This design was run with modified .lib files in place of the original ASAP7 PDK's. Gate delays, capacitances and power were changed (see the excerpt below), so these are not the results of the original ASAP7. The PDK's .lef, .gds and wire RC files are unchanged.

===== src/rtl/alu_bit_serial_seq.sv =====
// alu_bit_serial_seq
// Bit-serial sequencer wrapped around an external 1-bit ALU slice. It latches
// two WIDTH-bit operands and a 4-bit ALU control word. It then feeds the slice
// one bit per cycle, LSB first, closing the carry chain through a register and
// shifting the slice result back into a WIDTH-bit result register. A FIX cycle
// patches SLT bit 0 and computes the zero/overflow flags. A DONE cycle pulses
// done.
//
// Ports:
//   clk, rst            clock, synchronous active-high reset
//   start               operation request, honoured only in IDLE
//   alu_ctl[3:0]        {ainvert, bnegate, op[1:0]}
//   opa, opb            operands, sampled when start is accepted
//   slice_a/b/cin       current operand bits and carry into the slice
//   slice_ainvert/bnegate/op/set_less  slice control (zero outside RUN)
//   slice_result/cout/set  slice result bit, carry out, adder sum bit
//   busy                high in RUN and FIX
//   done                one-cycle pulse when result/zero/overflow are valid
//   result, zero, overflow  held until the FIX cycle of the next operation
module alu_bit_serial_seq #(
  parameter int WIDTH = 32,
  parameter int CNT_W = 5
) (
  input  logic             clk,
  input  logic             rst,
  input  logic             start,
  input  logic [3:0]       alu_ctl,
  input  logic [WIDTH-1:0] opa,
  input  logic [WIDTH-1:0] opb,
  output logic             slice_a,
  output logic             slice_b,
  output logic             slice_cin,
  output logic             slice_ainvert,
  output logic             slice_bnegate,
  output logic [1:0]       slice_op,
  output logic             slice_set_less,
  input  logic             slice_result,
  input  logic             slice_cout,
  input  logic             slice_set,
  output logic             busy,
  output logic             done,
  output logic [WIDTH-1:0] result,
  output logic             zero,
  output logic             overflow
);

  typedef enum logic [1:0] {IDLE, RUN, FIX, DONE} state_t;

  localparam logic [CNT_W-1:0] LAST_IDX = CNT_W'(WIDTH - 1);
  localparam logic [3:0]       CTL_SLT  = 4'b0111;

  state_t             state_q, state_d;
  logic [WIDTH-1:0]   a_sh_q, a_sh_d;
  logic [WIDTH-1:0]   b_sh_q, b_sh_d;
  logic [WIDTH-1:0]   res_sh_q, res_sh_d;
  logic [WIDTH-1:0]   result_q, result_d;
  logic [3:0]         ctl_q, ctl_d;
  logic [CNT_W-1:0]   idx_q, idx_d;
  logic               carry_q, carry_d;
  logic               set_msb_q, set_msb_d;
  logic               ovf_raw_q, ovf_raw_d;
  logic               zero_q, zero_d;
  logic               overflow_q, overflow_d;
  logic               last_bit;

  assign last_bit = (idx_q == LAST_IDX);

  // State register
  always_ff @(posedge clk) begin
    if (rst) begin
      state_q <= IDLE;
    end else begin
      state_q <= state_d;
    end
  end

  // Next-state logic
  always_comb begin
    state_d = state_q;
    unique case (state_q)
      IDLE:    if (start) state_d = RUN;
      RUN:     if (last_bit) state_d = FIX;
      FIX:     state_d = DONE;
      DONE:    state_d = IDLE;
      default: state_d = IDLE;
    endcase
  end

  // Outputs: slice drive is gated to RUN so the slice sees zeros otherwise
  always_comb begin
    busy           = 1'b0;
    done           = 1'b0;
    slice_a        = 1'b0;
    slice_b        = 1'b0;
    slice_cin      = 1'b0;
    slice_ainvert  = 1'b0;
    slice_bnegate  = 1'b0;
    slice_op       = 2'b00;
    slice_set_less = 1'b0;
    unique case (state_q)
      RUN: begin
        busy          = 1'b1;
        slice_a       = a_sh_q[0];
        slice_b       = b_sh_q[0];
        slice_cin     = carry_q;
        slice_ainvert = ctl_q[3];
        slice_bnegate = ctl_q[2];
        slice_op      = ctl_q[1:0];
      end
      FIX:     busy = 1'b1;
      DONE:    done = 1'b1;
      default: ;
    endcase
  end

  // Datapath next-state
  always_comb begin
    a_sh_d     = a_sh_q;
    b_sh_d     = b_sh_q;
    res_sh_d   = res_sh_q;
    result_d   = result_q;
    ctl_d      = ctl_q;
    idx_d      = idx_q;
    carry_d    = carry_q;
    set_msb_d  = set_msb_q;
    ovf_raw_d  = ovf_raw_q;
    zero_d     = zero_q;
    overflow_d = overflow_q;
    unique case (state_q)
      IDLE: begin
        if (start) begin
          a_sh_d   = opa;
          b_sh_d   = opb;
          ctl_d    = alu_ctl;
          // bnegate doubles as the +1 of the two's-complement subtract
          carry_d  = alu_ctl[2];
          idx_d    = '0;
          res_sh_d = '0;
        end
      end
      RUN: begin
        res_sh_d = {slice_result, res_sh_q[WIDTH-1:1]};
        carry_d  = slice_cout;
        a_sh_d   = a_sh_q >> 1;
        b_sh_d   = b_sh_q >> 1;
        idx_d    = idx_q + CNT_W'(1);
        if (last_bit) begin
          set_msb_d = slice_set;
          ovf_raw_d = carry_q ^ slice_cout;
        end
      end
      FIX: begin
        result_d = res_sh_q;
        // SLT: raw sign of A-B, no overflow correction
        if (ctl_q == CTL_SLT) result_d[0] = set_msb_q;
        zero_d     = (result_d == '0);
        overflow_d = (ctl_q[1:0] == 2'b10) ? ovf_raw_q : 1'b0;
      end
      default: ;
    endcase
  end

  always_ff @(posedge clk) begin
    if (rst) begin
      a_sh_q     <= '0;
      b_sh_q     <= '0;
      res_sh_q   <= '0;
      result_q   <= '0;
      ctl_q      <= '0;
      idx_q      <= '0;
      carry_q    <= 1'b0;
      set_msb_q  <= 1'b0;
      ovf_raw_q  <= 1'b0;
      zero_q     <= 1'b0;
      overflow_q <= 1'b0;
    end else begin
      a_sh_q     <= a_sh_d;
      b_sh_q     <= b_sh_d;
      res_sh_q   <= res_sh_d;
      result_q   <= result_d;
      ctl_q      <= ctl_d;
      idx_q      <= idx_d;
      carry_q    <= carry_d;
      set_msb_q  <= set_msb_d;
      ovf_raw_q  <= ovf_raw_d;
      zero_q     <= zero_d;
      overflow_q <= overflow_d;
    end
  end

  assign result   = result_q;
  assign zero     = zero_q;
  assign overflow = overflow_q;

endmodule


===== config.mk =====
export PLATFORM = asap7
export DESIGN_NAME = alu_bit_serial_seq
export DESIGN_NICKNAME = d
export VERILOG_FILES = /design/src/rtl/alu_bit_serial_seq.sv
export SDC_FILE = /design/constraint.sdc
export NUM_CORES = 1
export LEC_CHECK = 0
export BUFFER_PORTS_ARGS = -buffer_cell BUFx2_ASAP7_75t_R
export CORE_ASPECT_RATIO = 0.75
export CORE_MARGIN = 1
export CORE_UTILIZATION = 60
export CORNER = TC
export CTS_CLUSTER_DIAMETER = 30
export DETAILED_ROUTE_END_ITERATION = 16
export PLACE_DENSITY = 0.86
export SYNTH_ARGS = -nofsm -noshare
export SYNTH_HDL_FRONTEND = slang
export SYNTH_SLANG_ARGS = --single-unit
export TC_NLDM_LIB_FILES = /design/modified/asap7sc7p5t_AO_RVT_TT_nldm_211120.lib /design/modified/asap7sc7p5t_INVBUF_RVT_TT_nldm_220122.lib /design/modified/asap7sc7p5t_OA_RVT_TT_nldm_211120.lib /design/modified/asap7sc7p5t_SIMPLE_RVT_TT_nldm_211120.lib /design/modified/asap7sc7p5t_SEQ_RVT_TT_nldm_220123.lib
export TNS_END_PERCENT = 5

===== constraint.sdc =====
# times in ps, capacitances in fF
create_clock -name clk -period 550 [get_ports clk]
set_clock_uncertainty 10 [all_clocks]
set_input_delay 110 -clock clk [delete_from_list [all_inputs] [get_ports clk]]
set_output_delay 110 -clock clk [all_outputs]
set_load 5 [all_outputs]

===== asap7_excerpts/config.mk =====
# Excerpt of asap7/config.mk
# The design's config.mk overrides what is set with ?=.
export DONT_USE_CELLS          = *x1p*_ASAP7* *xp*_ASAP7*
export DONT_USE_CELLS          += SDF* ICG*
export IO_PLACER_H             ?= M4
export IO_PLACER_V             ?= M5
export MIN_ROUTING_LAYER       ?= M2
export MIN_CLK_ROUTING_LAYER   ?= M4
export MAX_ROUTING_LAYER       ?= M7

===== asap7_excerpts/tech.lef =====
# Excerpt of asap7/lef/asap7_tech_1x_201209.lef
LAYER M1
  TYPE ROUTING ;
  DIRECTION VERTICAL ;
  PITCH 0.036 ;
  WIDTH 0.018 ;
END M1
LAYER M2
  TYPE ROUTING ;
  DIRECTION HORIZONTAL ;
  WIDTH 0.018 ;
  PITCH 0.045 0.036 ;
END M2
LAYER M3
  TYPE ROUTING ;
  DIRECTION VERTICAL ;
  PITCH 0.036 ;
  WIDTH 0.018 ;
END M3
LAYER M4
  TYPE ROUTING ;
  DIRECTION HORIZONTAL ;
  PITCH 0.048 ;
  WIDTH 0.024 ;
END M4
LAYER M5
  TYPE ROUTING ;
  DIRECTION VERTICAL ;
  PITCH 0.048 ;
  WIDTH 0.024 ;
END M5
LAYER M6
  TYPE ROUTING ;
  DIRECTION HORIZONTAL ;
  PITCH 0.064 ;
  WIDTH 0.032 ;
END M6
LAYER M7
  TYPE ROUTING ;
  DIRECTION VERTICAL ;
  PITCH 0.064 ;
  WIDTH 0.032 ;
  TYPE ROUTING ;
  DIRECTION VERTICAL ;
END M7
# Excerpt of asap7/lef/asap7sc7p5t_28_R_1x_220121a.lef
SITE asap7sc7p5t
  CLASS CORE ;
  SIZE 0.054 BY 0.270 ;
END asap7sc7p5t

===== asap7_excerpts/setRC.tcl =====
# Excerpt of asap7/setRC.tcl
# kohm/um and fF/um, for estimates until the routed wires are extracted.
set_layer_rc -layer M2 -resistance 4.62311E-02 -capacitance 1.84542E-01
set_layer_rc -layer M3 -resistance 3.63251E-02 -capacitance 1.53955E-01
set_layer_rc -layer M4 -resistance 2.03083E-02 -capacitance 1.89434E-01
set_layer_rc -layer M5 -resistance 1.93005E-02 -capacitance 1.71593E-01
set_layer_rc -layer M6 -resistance 1.18619E-02 -capacitance 1.76146E-01
set_layer_rc -layer M7 -resistance 1.25311E-02 -capacitance 1.47030E-01
set_wire_rc -signal -resistance 3.23151E-02 -capacitance 1.73323E-01
set_wire_rc -clock -resistance 5.13971E-02 -capacitance 1.44549E-01

===== asap7_excerpts/modified/cells.lib =====
/* modified .lib: these are not the original PDK's values */
/* An excerpt, not the whole library; the values are the modified ones that the flow read. It holds,
   for a selection of cell families, the type with the most instances after synthesis (run 1). It
   also covers part of the worst setup path after synthesis (run 1). Delay tables are given for some
   arcs of that path, cut to the rows and columns near its slews and loads. Further tables are
   examples, with their first few index points only. Units and nominal conditions, the same in each
   file, are given once. Other cells, attributes and tables are omitted. */
/* /design/modified/asap7sc7p5t_AO_RVT_TT_nldm_211120.lib (modified) */
library (asap7sc7p5t_AO_RVT_TT_nldm_211120) {
  delay_model : table_lookup;
  capacitive_load_unit (1,ff);
  leakage_power_unit : "1pW";
  time_unit : "1ps";
  voltage_unit : "1V";
  input_threshold_pct_fall : 50;
  input_threshold_pct_rise : 50;
  nom_voltage : 0.7;
  output_threshold_pct_fall : 50;
  output_threshold_pct_rise : 50;
  slew_lower_threshold_pct_fall : 10;
  slew_lower_threshold_pct_rise : 10;
  slew_upper_threshold_pct_fall : 90;
  slew_upper_threshold_pct_rise : 90;
  lu_table_template (delay_template_7x7_x1) {
    variable_1 : input_net_transition;
    variable_2 : total_output_net_capacitance;
  }
  cell (AO21x1_ASAP7_75t_R) {
    area : 0.08748;
    leakage_power () {
      value : 98.2797;
    }
    pin (Y) {
      direction : output;
      function : "(A1 * A2) + (B)";
      timing () {
        related_pin : "A1";
        timing_sense : positive_unate;
        timing_type : combinational;
        cell_rise (delay_template_7x7_x1) {
          index_1 ("5, 10, 20");
          index_2 ("0.72, 1.44, 2.88");
          values ( \
            "25.0745, 29.9959, 38.9388", \
            "26.7406, 31.6597, 40.5943", \
            "29.801, 34.7253, 43.6782" \
          );
        }
      }
    }
    pin (A1) {
      direction : input;
      capacitance : 0.400338;
      rise_capacitance : 0.400338;
      fall_capacitance : 0.394185;
    }
    pin (A2) {
      direction : input;
      capacitance : 0.410414;
      rise_capacitance : 0.410414;
      fall_capacitance : 0.410119;
    }
    pin (B) {
      direction : input;
      capacitance : 0.410931;
      rise_capacitance : 0.406447;
      fall_capacitance : 0.410931;
    }
  }
}
/* /design/modified/asap7sc7p5t_INVBUF_RVT_TT_nldm_220122.lib (modified) */
library (asap7sc7p5t_INVBUF_RVT_TT_nldm_211120) {
  lu_table_template (delay_template_7x7_x1) {
    variable_1 : input_net_transition;
    variable_2 : total_output_net_capacitance;
  }
  power_lut_template (power_template_7x7_x1) {
    variable_1 : input_transition_time;
    variable_2 : total_output_net_capacitance;
  }
  cell (BUFx2_ASAP7_75t_R) {
    area : 0.0729;
    leakage_power () {
      value : 129.605;
    }
    pin (Y) {
      direction : output;
      function : "A";
      timing () {
        related_pin : "A";
        timing_sense : positive_unate;
        timing_type : combinational;
        cell_fall (delay_template_7x7_x1) {
          index_1 ("20, 40");
          index_2 ("2.88, 5.76, 11.52, 23.04");
          values ( \
            "45.0561, 53.786, 70.2176, 101.903", \
            "56.1483, 65.0256, 81.3513, 112.895" \
          );
        }
      }
      internal_power () {
        related_pin : "A";
        rise_power (power_template_7x7_x1) {
          index_1 ("5, 10, 20");
          index_2 ("1.44, 2.88");
          values ( \
            "0.264165, 0.276798", \
            "0.258625, 0.270209", \
            "0.247093, 0.254488" \
          );
        }
      }
    }
    pin (A) {
      direction : input;
      capacitance : 0.518251;
      rise_capacitance : 0.518251;
      fall_capacitance : 0.518203;
    }
  }
  cell (INVx1_ASAP7_75t_R) {
    area : 0.04374;
    leakage_power () {
      value : 54.7399;
    }
    pin (Y) {
      direction : output;
      function : "!A";
    }
    pin (A) {
      direction : input;
      capacitance : 0.588932;
      rise_capacitance : 0.588932;
      fall_capacitance : 0.588665;
    }
  }
  cell (INVx4_ASAP7_75t_R) {
    area : 0.08748;
    pin (Y) {
      direction : output;
      function : "!A";
      timing () {
        related_pin : "A";
        timing_sense : negative_unate;
        timing_type : combinational;
        cell_rise (delay_template_7x7_x1) {
          index_1 ("40, 80");
          index_2 ("2.88, 5.76, 11.52");
          values ( \
            "20.8001, 28.087, 38.9598", \
            "27.9847, 37.9717, 53.1475" \
          );
        }
      }
    }
    pin (A) {
      direction : input;
      capacitance : 2.21963;
      rise_capacitance : 2.21929;
      fall_capacitance : 2.21963;
    }
  }
}
/* /design/modified/asap7sc7p5t_OA_RVT_TT_nldm_211120.lib (modified) */
library (asap7sc7p5t_OA_RVT_TT_nldm_211120) {
  lu_table_template (delay_template_7x7_x1) {
    variable_1 : input_net_transition;
    variable_2 : total_output_net_capacitance;
  }
  power_lut_template (power_template_7x7_x1) {
    variable_1 : input_transition_time;
    variable_2 : total_output_net_capacitance;
  }
  cell (OA211x2_ASAP7_75t_R) {
    area : 0.11664;
    leakage_power () {
      value : 239.253;
    }
    pin (Y) {
      direction : output;
      function : "(A1 * B * C) + (A2 * B * C)";
      timing () {
        related_pin : "A1";
        timing_sense : positive_unate;
        timing_type : combinational;
        cell_rise (delay_template_7x7_x1) {
          index_1 ("5, 10, 20");
          index_2 ("1.44, 2.88, 5.76");
          values ( \
            "32.0405, 37.1396, 45.653", \
            "33.7566, 38.8621, 47.3655", \
            "37.5262, 42.6132, 51.0915" \
          );
        }
      }
      internal_power () {
        related_pin : "C";
        when : "(!A1 * A2 * B)";
        rise_power (power_template_7x7_x1) {
          index_1 ("5, 10");
          index_2 ("1.44, 2.88, 5.76");
          values ( \
            "0.226239, 0.233671, 0.243165", \
            "0.22387, 0.231468, 0.241615" \
          );
        }
      }
    }
    pin (A1) {
      direction : input;
      capacitance : 0.449045;
      rise_capacitance : 0.444473;
      fall_capacitance : 0.449045;
    }
    pin (A2) {
      direction : input;
      capacitance : 0.475555;
      rise_capacitance : 0.475319;
      fall_capacitance : 0.475555;
    }
    pin (B) {
      direction : input;
      capacitance : 0.362307;
      rise_capacitance : 0.362307;
      fall_capacitance : 0.356545;
    }
    pin (C) {
      direction : input;
      capacitance : 0.372098;
      rise_capacitance : 0.372098;
      fall_capacitance : 0.364188;
    }
  }
}
/* /design/modified/asap7sc7p5t_SIMPLE_RVT_TT_nldm_211120.lib (modified) */
library (asap7sc7p5t_SIMPLE_RVT_TT_nldm_211120) {
  lu_table_template (delay_template_7x7_x1) {
    variable_1 : input_net_transition;
    variable_2 : total_output_net_capacitance;
  }
  cell (AND3x1_ASAP7_75t_R) {
    area : 0.08748;
    leakage_power () {
      value : 154.163;
    }
    pin (Y) {
      direction : output;
      function : "(A * B * C)";
      timing () {
        related_pin : "A";
        timing_sense : positive_unate;
        timing_type : combinational;
        cell_rise (delay_template_7x7_x1) {
          index_1 ("5, 10");
          index_2 ("0.72, 1.44, 2.88");
          values ( \
            "22.7793, 26.713, 33.4404", \
            "24.127, 28.1098, 34.7599" \
          );
        }
      }
    }
    pin (A) {
      direction : input;
      capacitance : 0.62514;
      rise_capacitance : 0.624448;
      fall_capacitance : 0.62514;
    }
    pin (B) {
      direction : input;
      capacitance : 0.586196;
      rise_capacitance : 0.586196;
      fall_capacitance : 0.573567;
    }
    pin (C) {
      direction : input;
      capacitance : 0.585427;
      rise_capacitance : 0.585427;
      fall_capacitance : 0.571634;
    }
  }
  cell (NAND2x1_ASAP7_75t_R) {
    area : 0.08748;
    leakage_power () {
      value : 114.957;
    }
    pin (Y) {
      direction : output;
      function : "(!A) + (!B)";
      timing () {
        related_pin : "B";
        timing_sense : negative_unate;
        timing_type : combinational;
        cell_rise (delay_template_7x7_x1) {
          index_1 ("40, 80, 160");
          index_2 ("2.88, 5.76");
          values ( \
            "48.7145, 68.1604", \
            "66.3182, 91.0885", \
            "91.3165, 125.705" \
          );
        }
      }
    }
    pin (A) {
      direction : input;
      capacitance : 0.70303;
      rise_capacitance : 0.70303;
      fall_capacitance : 0.677319;
    }
    pin (B) {
      direction : input;
      capacitance : 0.703135;
      rise_capacitance : 0.702079;
      fall_capacitance : 0.703135;
    }
  }
  cell (NAND2x2_ASAP7_75t_R) {
    area : 0.1458;
    pin (Y) {
      direction : output;
      function : "(!A) + (!B)";
      timing () {
        related_pin : "B";
        timing_sense : negative_unate;
        timing_type : combinational;
        cell_fall (delay_template_7x7_x1) {
          index_1 ("20, 40, 80");
          index_2 ("1.44, 2.88");
          values ( \
            "16.8977, 21.6376", \
            "21.2581, 27.8181", \
            "26.3856, 35.148" \
          );
        }
      }
    }
    pin (A) {
      direction : input;
      capacitance : 1.36466;
      rise_capacitance : 1.36466;
      fall_capacitance : 1.31175;
    }
    pin (B) {
      direction : input;
      capacitance : 1.44806;
      rise_capacitance : 1.44708;
      fall_capacitance : 1.44806;
    }
  }
  cell (NOR2x1_ASAP7_75t_R) {
    area : 0.08748;
    leakage_power () {
      value : 118.17;
    }
    pin (Y) {
      direction : output;
      function : "(!A * !B)";
      timing () {
        related_pin : "A";
        timing_sense : negative_unate;
        timing_type : combinational;
        cell_rise (delay_template_7x7_x1) {
          index_1 ("5, 10");
          index_2 ("0.72, 1.44");
          values ( \
            "12.7247, 16.5714", \
            "14.7862, 18.6633" \
          );
        }
      }
    }
    pin (A) {
      direction : input;
      capacitance : 0.771047;
      rise_capacitance : 0.742082;
      fall_capacitance : 0.771047;
    }
    pin (B) {
      direction : input;
      capacitance : 0.783229;
      rise_capacitance : 0.783229;
      fall_capacitance : 0.781327;
    }
  }
  cell (OR3x1_ASAP7_75t_R) {
    area : 0.08748;
    leakage_power () {
      value : 75.0777;
    }
    pin (Y) {
      direction : output;
      function : "(A) + (B) + (C)";
      timing () {
        related_pin : "A";
        timing_sense : positive_unate;
        timing_type : combinational;
        cell_rise (delay_template_7x7_x1) {
          index_1 ("5, 10");
          index_2 ("0.72, 1.44");
          values ( \
            "14.9013, 18.3288", \
            "16.778, 20.1991" \
          );
        }
      }
    }
    pin (A) {
      direction : input;
      capacitance : 0.473207;
      rise_capacitance : 0.473207;
      fall_capacitance : 0.47153;
    }
    pin (B) {
      direction : input;
      capacitance : 0.44245;
      rise_capacitance : 0.433394;
      fall_capacitance : 0.44245;
    }
    pin (C) {
      direction : input;
      capacitance : 0.442678;
      rise_capacitance : 0.432778;
      fall_capacitance : 0.442678;
    }
  }
  cell (TIELOx1_ASAP7_75t_R) {
    area : 0.04374;
    leakage_power () {
      value : 1.32447;
    }
    pin (L) {
      direction : output;
      function : "0";
    }
  }
  cell (XOR2x2_ASAP7_75t_R) {
    area : 0.16038;
    leakage_power () {
      value : 232.116;
    }
    pin (Y) {
      direction : output;
      function : "(A * !B) + (!A * B)";
      timing () {
        related_pin : "A";
        timing_sense : positive_unate;
        timing_type : combinational;
        when : "!B";
        cell_rise (delay_template_7x7_x1) {
          index_1 ("5, 10");
          index_2 ("1.44, 2.88, 5.76");
          values ( \
            "40.3153, 47.1526, 58.8706", \
            "42.4265, 49.2592, 60.977" \
          );
        }
      }
    }
    pin (A) {
      direction : input;
      capacitance : 0.920837;
      rise_capacitance : 0.839147;
      fall_capacitance : 0.920837;
    }
    pin (B) {
      direction : input;
      capacitance : 0.972031;
      rise_capacitance : 0.972031;
      fall_capacitance : 0.964337;
    }
  }
}
/* /design/modified/asap7sc7p5t_SEQ_RVT_TT_nldm_220123.lib (modified) */
library (asap7sc7p5t_SEQ_RVT_TT_nldm_220123) {
  lu_table_template (delay_template_7x7) {
    variable_1 : input_net_transition;
    variable_2 : total_output_net_capacitance;
  }
  power_lut_template (passive_power_template_7x1) {
    variable_1 : input_transition_time;
  }
  cell (DFFHQNx1_ASAP7_75t_R) {
    area : 0.2916;
    leakage_power () {
      value : 190.682;
    }
    pin (QN) {
      direction : output;
      function : "IQN";
      timing () {
        related_pin : "CLK";
        timing_sense : non_unate;
        timing_type : rising_edge;
        cell_fall (delay_template_7x7) {
          index_1 ("5, 10");
          index_2 ("2.88, 5.76");
          values ( \
            "61.8921, 74.9398", \
            "63.7173, 76.7653" \
          );
        }
      }
    }
    pin (CLK) {
      direction : input;
      capacitance : 0.460494;
      rise_capacitance : 0.460233;
      fall_capacitance : 0.460494;
      internal_power () {
        when : "(!D * !QN)";
        fall_power (passive_power_template_7x1) {
          index_1 ("5, 10");
          values ( \
            "0.889447, 0.884128" \
          );
        }
      }
    }
    pin (D) {
      direction : input;
      capacitance : 0.542057;
      rise_capacitance : 0.542057;
      fall_capacitance : 0.539035;
    }
    ff (IQN,IQNN) {
      clocked_on : "CLK";
      next_state : "!D";
    }
  }
}

The following results are with the modified .lib, not the original.
---- Word level (Yosys, flattened, before mapping) ----
Cells that the tools add are included.
W data, S select, Z words.
word-level totals
  register bits after elaboration ......... 144
  logic and storage cells ................. 54
operators by class
  add/subtract/negate cells ............... 1
  equal/unequal tests ..................... 8
  muxes and demuxes ....................... 24
  bitwise operators ....................... 1
  reduce and logical (&&, ||, !) cells .... 8
operator list
  kind                   count
  $pmux W32 S2           3
  $mux W32               3
  $logic_not A32 Y1      1
  $mux W1                11
  $pmux W5 S2            1
  $pmux W2 S4            1
  $reduce_and A2 Y1      4
  $eq A2 B2 Y1 const B   3
  $mux W2                3
  $add A5 B1 Y5 const B  1
  $eq A5 B5 Y1 const B   1
  $mux W5                1
  $eq A4 B3 Y1 const B   1
  $ne A2 B2 Y1 const B   2
  $eq A2 B1 Y1 const B   1
  $logic_not A2 Y1       1
  $pmux W1 S2            1
  $reduce_bool A2 Y1     1
  $reduce_or A2 Y1       1
  $xor A1 B1 Y1          1

---- Logic depth before layout (Yosys ltp) ----
Gate-level depths: netlist (run 1).
  word-level depth ........................ 4
  depth in mapped cells ................... 8

---- Worst setup path before layout (run 1) ----
Ideal clock, no wire load.
  path kind ............................... register to output
  start ................................... reg state_q[0]
  end ..................................... out busy
  arrival ................................. 311.2 ps
  data required time ...................... 430.0 ps
  slack ................................... 118.8 ps
  cell stages (with the launch flop) ...... 6
  path buffers ............................ 2
  cell sequence ........................... DFFHQNx1 > INVx4 > NAND2x2 > BUFx2 > BUFx2 > NAND2x1
on the way
  cells in the longest elaborated chain, start to end .. 3
ends and longest elaborated chain
  item                                          line  text
  start: declaration                            52    state_t state_q, state_d;
  start signal: assignment                      73    state_q <= state_d;
  $eq A2 B2 Y1 or $eq A2 B1 Y1 (tied branches)  100   unique case (state_q)
  $reduce_or A2 Y1 (no line) *                  n/a
  $mux W1 *                                     100
  end: declaration                              40    output logic busy,
Mark *: on every way between the ends. The rest lies on a longest branch, timed or not.

---- Worst setup path in the final report (run 1) ----
  start ................................... reg state_q[1]
  end ..................................... out slice_op[1]
on the way
  cells in the longest elaborated chain, start to end .. 2
ends and longest elaborated chain
  item              line  text
  $eq A2 B1 Y1      100
  $mux W2           100
  end: declaration  35    output logic [1:0] slice_op,
No other way between the ends.

---- The excerpt's cells in the synthesized netlist (run 1) ----
instances and area
  library cell      count  area of all instances (um^2)
  DFFHQNx1          144    41.990
  BUFx2             136    9.914
  INVx1             135    5.905
  AO21x1            101    8.835
  OA211x2           100    11.664
  NAND2x1           70     6.124
  AND3x1            67     5.861
  NOR2x1            10     0.875
  OR3x1             5      0.437
  XOR2x2            1      0.160
  NAND2x2           1      0.146
  INVx4             1      0.087
  TIELOx1           1      0.044
  other types (17)  148    15.411
  total             920    107.455

---- Cell delays on the worst setup path before layout (run 1) ----
Ideal clock, no wire load.
launch
  path kind ............................... register to output
  clock arrival at the launching flip-flop .. 0.0 ps
arc by arc
  library cell  arc        transitions   input slew (ps)  fanout  load (fF)  cell delay (ps)
  DFFHQNx1      CLK -> QN  rise -> fall  0.0              7       5.39       71.4
  INVx4         A -> Y     fall -> rise  53.3             8       5.17       29.7
  NAND2x2       B -> Y     rise -> fall  34.2             2       1.49       20.2
  BUFx2         A -> Y     fall -> fall  23.1             10      4.24       50.9
  BUFx2         A -> Y     fall -> fall  31.8             10      8.41       68.0
  NAND2x1       B -> Y     fall -> rise  54.8             1       5.00       71.0
at the end point
  arrival ................................. 311.2 ps
  data required time ...................... 430.0 ps
  slack ................................... 118.8 ps

The following results are with the modified .lib, not the original.
==> metrics.txt, run 1 <==
fin area around 110 µm²; Critical R2R Capture a_sh_q[15]$_SDFFE_PP0P_; slowest cell on the critical path DFFHQNx3; Synth-to-Final Area Change 5.81%; r2r worst-path depth 6; H-tree depth 4; root buffer cell BUFx4; share of cells above drive strength 1 36.0%; synth unique cells 30; dpl hpwl 1250 µm; Least-Margin Pin Slew 193 ps; Hold Path Stages 3; placed insts 957; period utilisation layout 98.0%; Fmax 1.85 GHz; vias in the first global route 6591; Post-Synthesis Cells 920; mean routed wirelength per cell 1.98 µm; DRC Markers 0; Non-Filler Instances around 1000; Yosys warning total 1; CP peak stage delay around 99 ps; Worst Setup SP state_q[1]$_SDFFE_PP0P_; Die W 17.5 µm; main combinational cell family by area after synthesis compound AO/OA/AOI/OAI gates; later-pin clock latency in the skew report between 150 and 200 ps; asr flop ratio synth 0%; CP delay by family, top simple AND/OR/NAND/NOR gates; Seq cells post-synth 144; main area contributors after synthesis DFFHQNx1 (39%), OA211x2 (11%), BUFx2 (9.2%); clock-pin slew on the worst setup and hold paths 27 ps; cell taking the most area after synthesis DFFHQNx1; Rows 42; CP endpoint slice_op[1]; Die Y ~14 µm; Leakage Power 115 nW; clock sinks 144; endpoints failing hold 0; routed vias/inst around 7.4; ant diodes 0; worst reg2reg startpoint state_q[1]$_SDFFE_PP0P_; fill count 904; Max VDD drop 6390 µV; synthesized area per cell 0.117 µm²; synthesized area roughly 110 µm²; Slew HR 39.6%; Reg2Reg Setup Slack approximately 73 ps; layout net count between 900 and 1000; IO Port Bufs between 100 and 150; CTS tree done; die area 237 µm²; antenna-violating nets left 0; Max Fanout on Critical Path 11; total congestion overflow 0; RSZ-0062 raised after global routing yes; Final GP Congestion 0.525; Startpoint Class flop; Core Box Area 175 µm²; via count 7431; CP Depth 3; adder-cell area share of the yosys netlist 0%; Ports 118; dpl cell area between 100 and 150 µm²; Synth Net Count ~990; Tot GR Track Use 10.2%; crit path buf inv count 1; share of the yosys chip area belonging to registers 39.1%; Tmin final about 540 ps; drt pass-1 iters 4; count of final setup violators 0; largest net degree at the start of global routing 98; total power about 1.1 mW; first-pass GRT wire length between 3000 and 4000 µm; Num CTS Buffers 17; post-synthesis xor/xnor area fraction 0.149%; Crit Path Category reg -> out; crit-path cells NAND2x2 -> NOR2x1 -> BUFx3; drt first-iter violations 247; top_reg_cell synth DFFHQNx1; PD cells 9690 nW/µm²; WL final about 2000 µm; max-cap violation count 0; Crit. End Element output port; Worst Path Required 430 ps; Worst Hold Class in -> reg; Core Util, Final 65.1%; Slew Viols, Final 0; CTS max path bufs 2; top cell type's share of synthesized area 39.1%; starting density of the core 61.6%; status completed; Arr. time, crit path 419 ps; compound-cell area share of the yosys netlist between 20% and 30%; simple-gate share of the synthesized area 17.4%
-- Yosys cell counts, drive strengths merged, types with 5 or more instances --
| cell type | count |
|---|---|
| AND2 | 37 |
| AND3 | 67 |
| AND4 | 10 |
| AO21 | 101 |
| AO32 | 30 |
| AOI21 | 6 |
| BUF | 178 |
| DFFHQN | 144 |
| INV | 137 |
| NAND2 | 71 |
| NOR2 | 10 |
| OA21 | 8 |
| OA211 | 100 |
| OR3 | 5 |
-- cells in the final DEF (no fill, tap or decap), types with 2 or more instances in the layout --
cell / count
DFFHQNx1: 143
AOI21x1: 6
INVx3: 4
INVx4: 2
OAI22x1: 3
BUFx24: 4
NAND2x1: 71
OA211x2: 100
AND5x1: 3
AO21x1: 100
AO32x1: 30
OR4x1: 3
NOR2x1: 10
BUFx10: 19
OR2x2: 2
AND3x1: 67
AND4x1: 10
INVx1: 134
OA21x2: 8
BUFx4f: 3
BUFx3: 19
AND2x2: 37
BUFx2: 121
BUFx6f: 5
OR3x1: 5
-- worst reg2reg max path, stage delays in order, from the launching register on --
cell and delay (ps):
DFFHQNx3 99, NAND2x2 79, BUFx3 61, BUFx3 43, BUFx3 75, AO21x1 59
OA211x2 34
-- timing repair --
item                       CTS  global route
setup buffers                3             4
pin swaps                    1             1
hold buffers                 6             0
gates cloned                 1             0
resized for setup            6             6
setup endpoints to repair    9             9
hold endpoints to repair     8             0
-- cell families after synthesis --
family | after synthesis
AO/OA/AOI/OAI | 250
AND/OR/NAND/NOR | 209
flip-flops | 144
XOR/XNOR | 1
buffers and inverters | 315
other | 1
-- through the flow --
step                      setup TNS [ps]  hold slack (ps)  worst slack (ps)
after detailed placement               0             50.7              87.7
after global routing               -3.26             8.54             -2.71
after CTS                              0             13.3             0.817
after floorplan                        0             47.9               119
after global placement                 0             50.0              90.9
final                                  0             17.4              10.8
-- cell type report --
type	instances	area [µm²]	share of cell area, %
Multi-Input combinational cell	461	45.2	39.8
Sequential cell	144	42.0	37.0
Timing Repair Buffer	144	11.4	10.1
Clock buffer	29	6.18	5.44
Inverter	137	6.11	5.37
Tap cell	84	2.45	2.15
Clock inverter	3	0.219	0.192
Tie cell	1	0.0437	0.0385
-- sequential cells by signal, summed over array words and instances (netlist names) --
register	cells
carry_q	1
a_sh_q	32
overflow	1
idx_q	5
set_msb_q	1
state_q	2
ovf_raw_q	1
ctl_q	4
res_sh_q	32
zero	1
result	32
b_sh_q	32
-- per-layer routing --
layer,track usage (%),routed length [µm],vias to the layer above
M6,0,0,0
M2,25.6,806,3885
M4,4.18,245,78
M3,17.6,868,519
M5,2.95,63,0
M1,-,-,2949
M7,0,0,-
-- power by group --
part | internal, mW | switching (mW) | leakage, nW
Sequential | 0.507 | 0.00983 | 26.7
Combinational | 0.0592 | 0.0452 | 79.5
Clock | 0.360 | 0.120 | 9.08
-- worst min path at each step --
stage,startpoint,end
final,slice_result,res_sh_q[31]$_SDFFE_PP0P_
after global routing,slice_result,res_sh_q[31]$_SDFFE_PP0P_
after CTS,slice_result,res_sh_q[31]$_SDFFE_PP0P_
after detailed placement,result[30]$_SDFFE_PP0P_,result[30]$_SDFFE_PP0P_
after global placement,result[30]$_SDFFE_PP0P_,result[30]$_SDFFE_PP0P_
after floorplan,result[30]$_SDFFE_PP0P_,result[30]$_SDFFE_PP0P_
(Power assumes the default switching activity.)
==> run 2: changes to the inputs <==
CTS_CLUSTER_DIAMETER = 20   (was 30)
REMOVE_ABC_BUFFERS = 1   (was not set)
SLEW_MARGIN = 40   (was not set)
The following results are with the modified .lib, not the original.
==> metrics.txt, run 2 (synthesis results as in run 1) <==
status completed (unchanged); most frequent cells in the layout DFFHQNx1 (142), INVx1 (134), BUFx2 (119) (was DFFHQNx1 (143), INVx1 (134), BUFx2 (121)); starting density of the core 61.6% (unchanged); Slew HR 45.6% (was 39.6%); Tot GR Track Use 10.1% (was 10.2%); Core Util, Final 65.0% (was 65.1%); Hold Path Stages 3 (unchanged); RSZ-0062 raised after global routing yes (unchanged); Num CTS Buffers 17 (unchanged); placed insts 960 (was 957); Max Fanout on Critical Path 37 (was 11); M3 WL 828 µm (was 868 µm); Slew Viols, Final 0 (unchanged); fin worst setup slack 11.9 ps (was 10.8 ps); total congestion overflow 0 (unchanged); Fmax 1.86 GHz (was 1.85 GHz); Crit Path Category reg -> out (unchanged); Max VDD drop 3970 µV (was 6390 µV); CTS max path bufs 2 (unchanged); later-pin clock latency in the skew report 151 ps (about the same); most common cell after layout, fill and taps aside DFFHQNx1 (unchanged); WL final 1930 µm (was 1980 µm); Non-Filler Instances 1002 (was 1003); total power 1.05 mW (was 1.10 mW); antenna-violating nets left 0 (unchanged); die area 237 µm² (unchanged); Die W 17.5 µm (unchanged); Arr. time, crit path 418 ps (was 419 ps); mean routed wirelength per cell 1.93 µm (was 1.98 µm); Worst Path Required 430 ps (about the same); largest net degree at the start of global routing 81 (was 98); drt pass-1 iters 4 (unchanged); Ports 118 (unchanged); clock sinks 144 (unchanged); drt first-iter violations 279 (was 247); Startpoint Class flop (unchanged); dpl hpwl 1250 µm (about the same); clock network fraction of design power 40.7% (was 43.6%); Core Box Area 175 µm² (unchanged); Sw Ratio 15.9% (about the same); clock-pin slew on the worst setup and hold paths 26 ps (was 27 ps); layout net count 981 (was 980); Tmin final 538 ps (was 539 ps); Worst Hold Class in -> reg (unchanged); root buffer cell BUFx4 (unchanged); share of cells above drive strength 1 36.1% (was 36.0%); CTS tree done (unchanged); M4 wire length 296 µm (was 245 µm); DRC Markers 0 (unchanged); Synth-to-Final Area Change 5.59% (was 5.81%); via count 7335 (was 7431); r2r worst-path depth 5 (was 6); fill count 905 (was 904); ant diodes 0 (unchanged); endpoints failing hold 0 (unchanged); Final GP Congestion 0.531 (was 0.525); IO Port Bufs 116 (unchanged); max-cap violation count 0 (unchanged); Psw 0.167 mW (was 0.175 mW); Leakage Power 115 nW (about the same); H-tree depth 4 (unchanged); Rows 42 (unchanged); period utilisation layout 97.8% (was 98.0%); dpl cell area 106 µm² (about the same); first-pass GRT wire length 3110 µm (was 3150 µm); WL M2 754 µm (was 806 µm); count of final setup violators 0 (unchanged); vias in the first global route 6670 (was 6591); Die Y 13.6 µm (unchanged); Crit. End Element output port (unchanged); fin area 113 µm² (was 114 µm²); PD cells 9250 nW/µm² (was 9690 nW/µm²); Cell Int Power 0.883 mW (was 0.926 mW); fraction of power consumed by sequential logic 49.3% (was 47.0%); routed vias/inst 7.32 (was 7.41); Logic pwr share 10.1% (was 9.5%); Least-Margin Pin Slew 174 ps (was 193 ps); pre-CTS setup slack 76.9 ps (was 87.7 ps)
-- run 2: critical path, stage by stage (launching register included) --
cell and delay, ps:
DFFHQNx3 99, BUFx6f 68, NOR2x1 32, BUFx2 58
-- run 2: area by class of cell --
| class | instances | area (µm²) | share of cell area, % |
|---|---|---|---|
| repair inverters | 1 | 0.0583 | 0.0514 |
| repair buffers | 144 | 11.9 | 10.5 |
| inverters | 137 | 6.14 | 5.41 |
| well taps | 84 | 2.45 | 2.16 |
| clock buffers | 30 | 5.60 | 4.93 |
| flip-flops and latches | 144 | 42.0 | 37.0 |
| tie cells | 1 | 0.0437 | 0.0386 |
| multi-input cells | 461 | 45.2 | 39.9 |
-- run 2: stage by stage --
step,TNS [ps],hold slack (ps)
finish,0,15.1
floorplan,-73331,47.8
CTS,-1.81,13.0
global route,-18.7,8.45
global placement,0,50.2
detailed placement,0,50.9
-- run 2: worst paths after layout --
check	startpoint	end	slack (ps)
setup / recovery	state_q[1]$_SDFFE_PP0P_	done	12
setup reg to reg	state_q[1]$_SDFFE_PP0P_	b_sh_q[10]$_SDFFE_PP0P_	107
hold / removal	slice_result	res_sh_q[31]$_SDFFE_PP0P_	15
hold reg to reg	result[30]$_SDFFE_PP0P_	result[30]$_SDFFE_PP0P_	51
-- run 2: power groups by stage --
stage / clock network (mW) / logic, mW / registers (mW)
after floorplan: 0 / 0.0871 / 0.538
after global placement: 0 / 0.0998 / 0.538
after detailed placement: 0 / 0.101 / 0.537
after CTS: 0.429 / 0.104 / 0.517
after global routing: 0.440 / 0.111 / 0.518
final: 0.427 / 0.106 / 0.517
-- run 2: routing by layer --
metal / part of all wire, % / GRT usage [%]
M7: 0 / 0
M6: 0 / 0
M5: 2.7 / 2.70
M4: 15 / 4.28
M3: 43 / 17.0
M2: 39 / 25.7
-- run 2: timing repair --
| action | 4_1_cts | 5_1_grt |
|---|---|---|
| hold buffers | 6 | 0 |
| pin swaps | 1 | 0 |
| gates cloned | 1 | 1 |
| endpoints found under the hold margin | 10 | 0 |
| setup endpoints to repair | 7 | 7 |
| resized for setup | 9 | 6 |
| setup buffers | 3 | 1 |
==> run 3: changes to the inputs <==
CORE_UTILIZATION = 45   (was 60)
PLACE_DENSITY = 0.63   (was 0.86)
The following results are with the modified .lib, not the original.
==> metrics.txt, run 3 (synthesis results as in run 1) <==
status finished, violations left (was completed); violations in the final reports setup timing; ant diodes 0 (unchanged); RSZ-0062 raised after global routing yes (unchanged); total power 1.04 mW (was 1.05 mW); M4 wire length 217 µm (was 296 µm); total congestion overflow 0 (unchanged); fin worst setup slack -5.26 ps (was 11.9 ps); r2r worst-path depth 5 (unchanged); Arr. time, crit path 435 ps (was 418 ps); Least-Margin Pin Slew 170 ps (was 174 ps); Final GP Congestion 0.536 (was 0.531); Synth-to-Final Area Change 6.01% (was 5.59%); period utilisation layout 101% (was 97.8%); Tmin final 555 ps (was 538 ps); share of cells above drive strength 1 35.9% (was 36.1%); M3 WL 876 µm (was 828 µm); min-delay src slice_result (unchanged); CTS max path bufs 2 (unchanged); CTS tree done (unchanged); Slew Viols, Final 0 (unchanged); die area 305 µm² (was 237 µm²); largest net degree at the start of global routing 76 (was 81); endpoints failing hold 0 (unchanged); Rows 49 (was 42); Crit. End Element output port (unchanged); DRC Markers 0 (unchanged); Ports 118 (unchanged); most frequent cells in the layout DFFHQNx1 (143), INVx1 (134), BUFx2 (118) (was DFFHQNx1 (142), INVx1 (134), BUFx2 (119)); dpl hpwl 1310 µm (was 1250 µm); Slew HR 47.0% (was 45.6%); clock-pin slew on the worst setup and hold paths 28 ps (was 26 ps); Max Fanout on Critical Path 30 (was 37); max-cap violation count 0 (unchanged); Startpoint Class flop (unchanged); Logic pwr share 10.0% (was 10.1%); Worst Path Required 430 ps (about the same); via count 7241 (was 7335); Leakage Power 114 nW (was 115 nW); Core Box Area 235 µm² (was 175 µm²); drt pass-1 iters 3 (was 4); vias in the first global route 6668 (was 6670); layout net count 979 (was 981); Reg2Reg Setup Slack 113 ps (was 107 ps); Die Y 15.4 µm (was 13.6 µm); clock network fraction of design power 40.6% (was 40.7%); count of final setup violators 1 (was 0); Crit Path Category reg -> out (unchanged); first-pass GRT wire length 3310 µm (was 3110 µm); Hold Crit Endpoint res_sh_q[31]$_SDFFE_PP0P_ (unchanged); Die W 19.8 µm (was 17.5 µm); H-tree depth 4 (unchanged); Critical R2R Capture b_sh_q[11]$_SDFFE_PP0P_ (was b_sh_q[10]$_SDFFE_PP0P_); Sw Ratio 18.0% (was 15.9%); Num CTS Buffers 17 (unchanged); most common cell after layout, fill and taps aside DFFHQNx1 (unchanged); PD cells 9170 nW/µm² (was 9250 nW/µm²); routed vias/inst 7.13 (was 7.32); Tot GR Track Use 8.45% (was 10.1%); drt first-iter violations 206 (was 279); worst reg2reg startpoint state_q[0]$_SDFFE_PP0P_ (was state_q[1]$_SDFFE_PP0P_); fraction of power consumed by sequential logic 49.4% (was 49.3%); placed insts 974 (was 960); Cell Int Power 0.857 mW (was 0.883 mW); Max VDD drop 2970 µV (was 3970 µV); fill count 1243 (was 905); Hold Path Stages 3 (unchanged); WL M2 952 µm (was 754 µm); mean routed wirelength per cell 2.06 µm (was 1.93 µm); root buffer cell BUFx4 (unchanged); later-pin clock latency in the skew report 150 ps (was 151 ps); starting density of the core 45.7% (was 61.6%); antenna-violating nets left 0 (unchanged); Psw 0.188 mW (was 0.167 mW); IO Port Bufs 116 (unchanged); Worst Hold Class in -> reg (unchanged); clock sinks 144 (unchanged); Non-Filler Instances 1016 (was 1002); Fmax 1.80 GHz (was 1.86 GHz); WL final 2090 µm (was 1930 µm)
run 3: changes by cell type in the layout (fill, tap and decap cells not counted), moves of 2 or more:
cell,change
INVx6,+2
BUFx10,-4
BUFx6f,-6
INVx5,+3
INVx3,+2
BUFx3,+3
BUFx4f,-3
CKINVDCx5p33,+2
run 3: area by class of cell:
| cell class | instances | area (µm²) | share of cell area [%] |
|---|---|---|---|
| Inverter | 137 | 6.09 | 5.35 |
| Multi-Input combinational cell | 462 | 45.4 | 39.8 |
| Sequential cell | 144 | 42.0 | 36.9 |
| Clock buffer | 22 | 4.77 | 4.19 |
| Timing Repair Buffer | 142 | 11.3 | 9.93 |
| Tap cell | 98 | 2.86 | 2.51 |
| Clock inverter | 10 | 1.43 | 1.25 |
| Tie cell | 1 | 0.0437 | 0.0384 |
run 3: per-layer routing:
layer  vias to the layer above  global-route usage (%)  share of wire (%)
M1                        2948                       -                  -
M2                        3884                    22.0                 45
M3                         348                    14.4                 42
M4                          61                    3.30                 10
M5                           0                    1.73                2.3
M6                           0                       0                  0
M7                           -                       0                  0
run 3: worst max-delay path, stage by stage (launching register included):
cell and delay, ps:
DFFHQNx1 76, INVx5 47, NAND2x2 73, NOR2x1 29
BUFx2 58
run 3: through the flow:
step	cell area (µm²)	setup slack (ps)	utilization (%)	hold WS, ps	TNS [ps]
floorplan	93.2	-682	-	47.8	-73331
global placement	106	112	45.3	50.2	0
detailed placement	106	103	45.3	50.4	0
CTS	114	-5.55	48.4	11.4	-5.55
global route	114	-20.8	48.5	6.83	-87.8
finish	114	-5.26	48.5	15.0	-5.26
run 3: power by group through the flow:
stage	logic [mW]	clock network [mW]	registers [mW]
2_1_floorplan	0.0871	0	0.538
3_3_place_gp	0.101	0	0.537
3_5_place_dp	0.101	0	0.537
4_1_cts	0.105	0.427	0.517
5_1_grt	0.110	0.438	0.517
6_report	0.104	0.424	0.517
run 3: how the worst max path moves through the flow:
stage                                 start  slack (ps)  cells after the start                   endpoint
detailed placement  state_q[0]$_SDFFE_PP0P_         103                      5     a_sh_q[1]$_SDFFE_PP0P_
CTS                 state_q[0]$_SDFFE_PP0P_          -6                      4                slice_op[1]
global placement    state_q[0]$_SDFFE_PP0P_         112                      5     a_sh_q[0]$_SDFFE_PP0P_
global route        state_q[0]$_SDFFE_PP0P_         -21                      4                slice_op[1]
floorplan           state_q[1]$_SDFFE_PP0P_        -682                      4  res_sh_q[10]$_SDFFE_PP0P_
finish              state_q[0]$_SDFFE_PP0P_          -5                      4                slice_op[1]
run 3: what timing repair did:
item,in CTS,in global routing
pin swaps,2,0
hold buffers,6,0
hold endpoints to repair,10,0
resized for setup,11,1
setup buffers,1,0
endpoints found under the setup margin,7,7
gates cloned,2,1
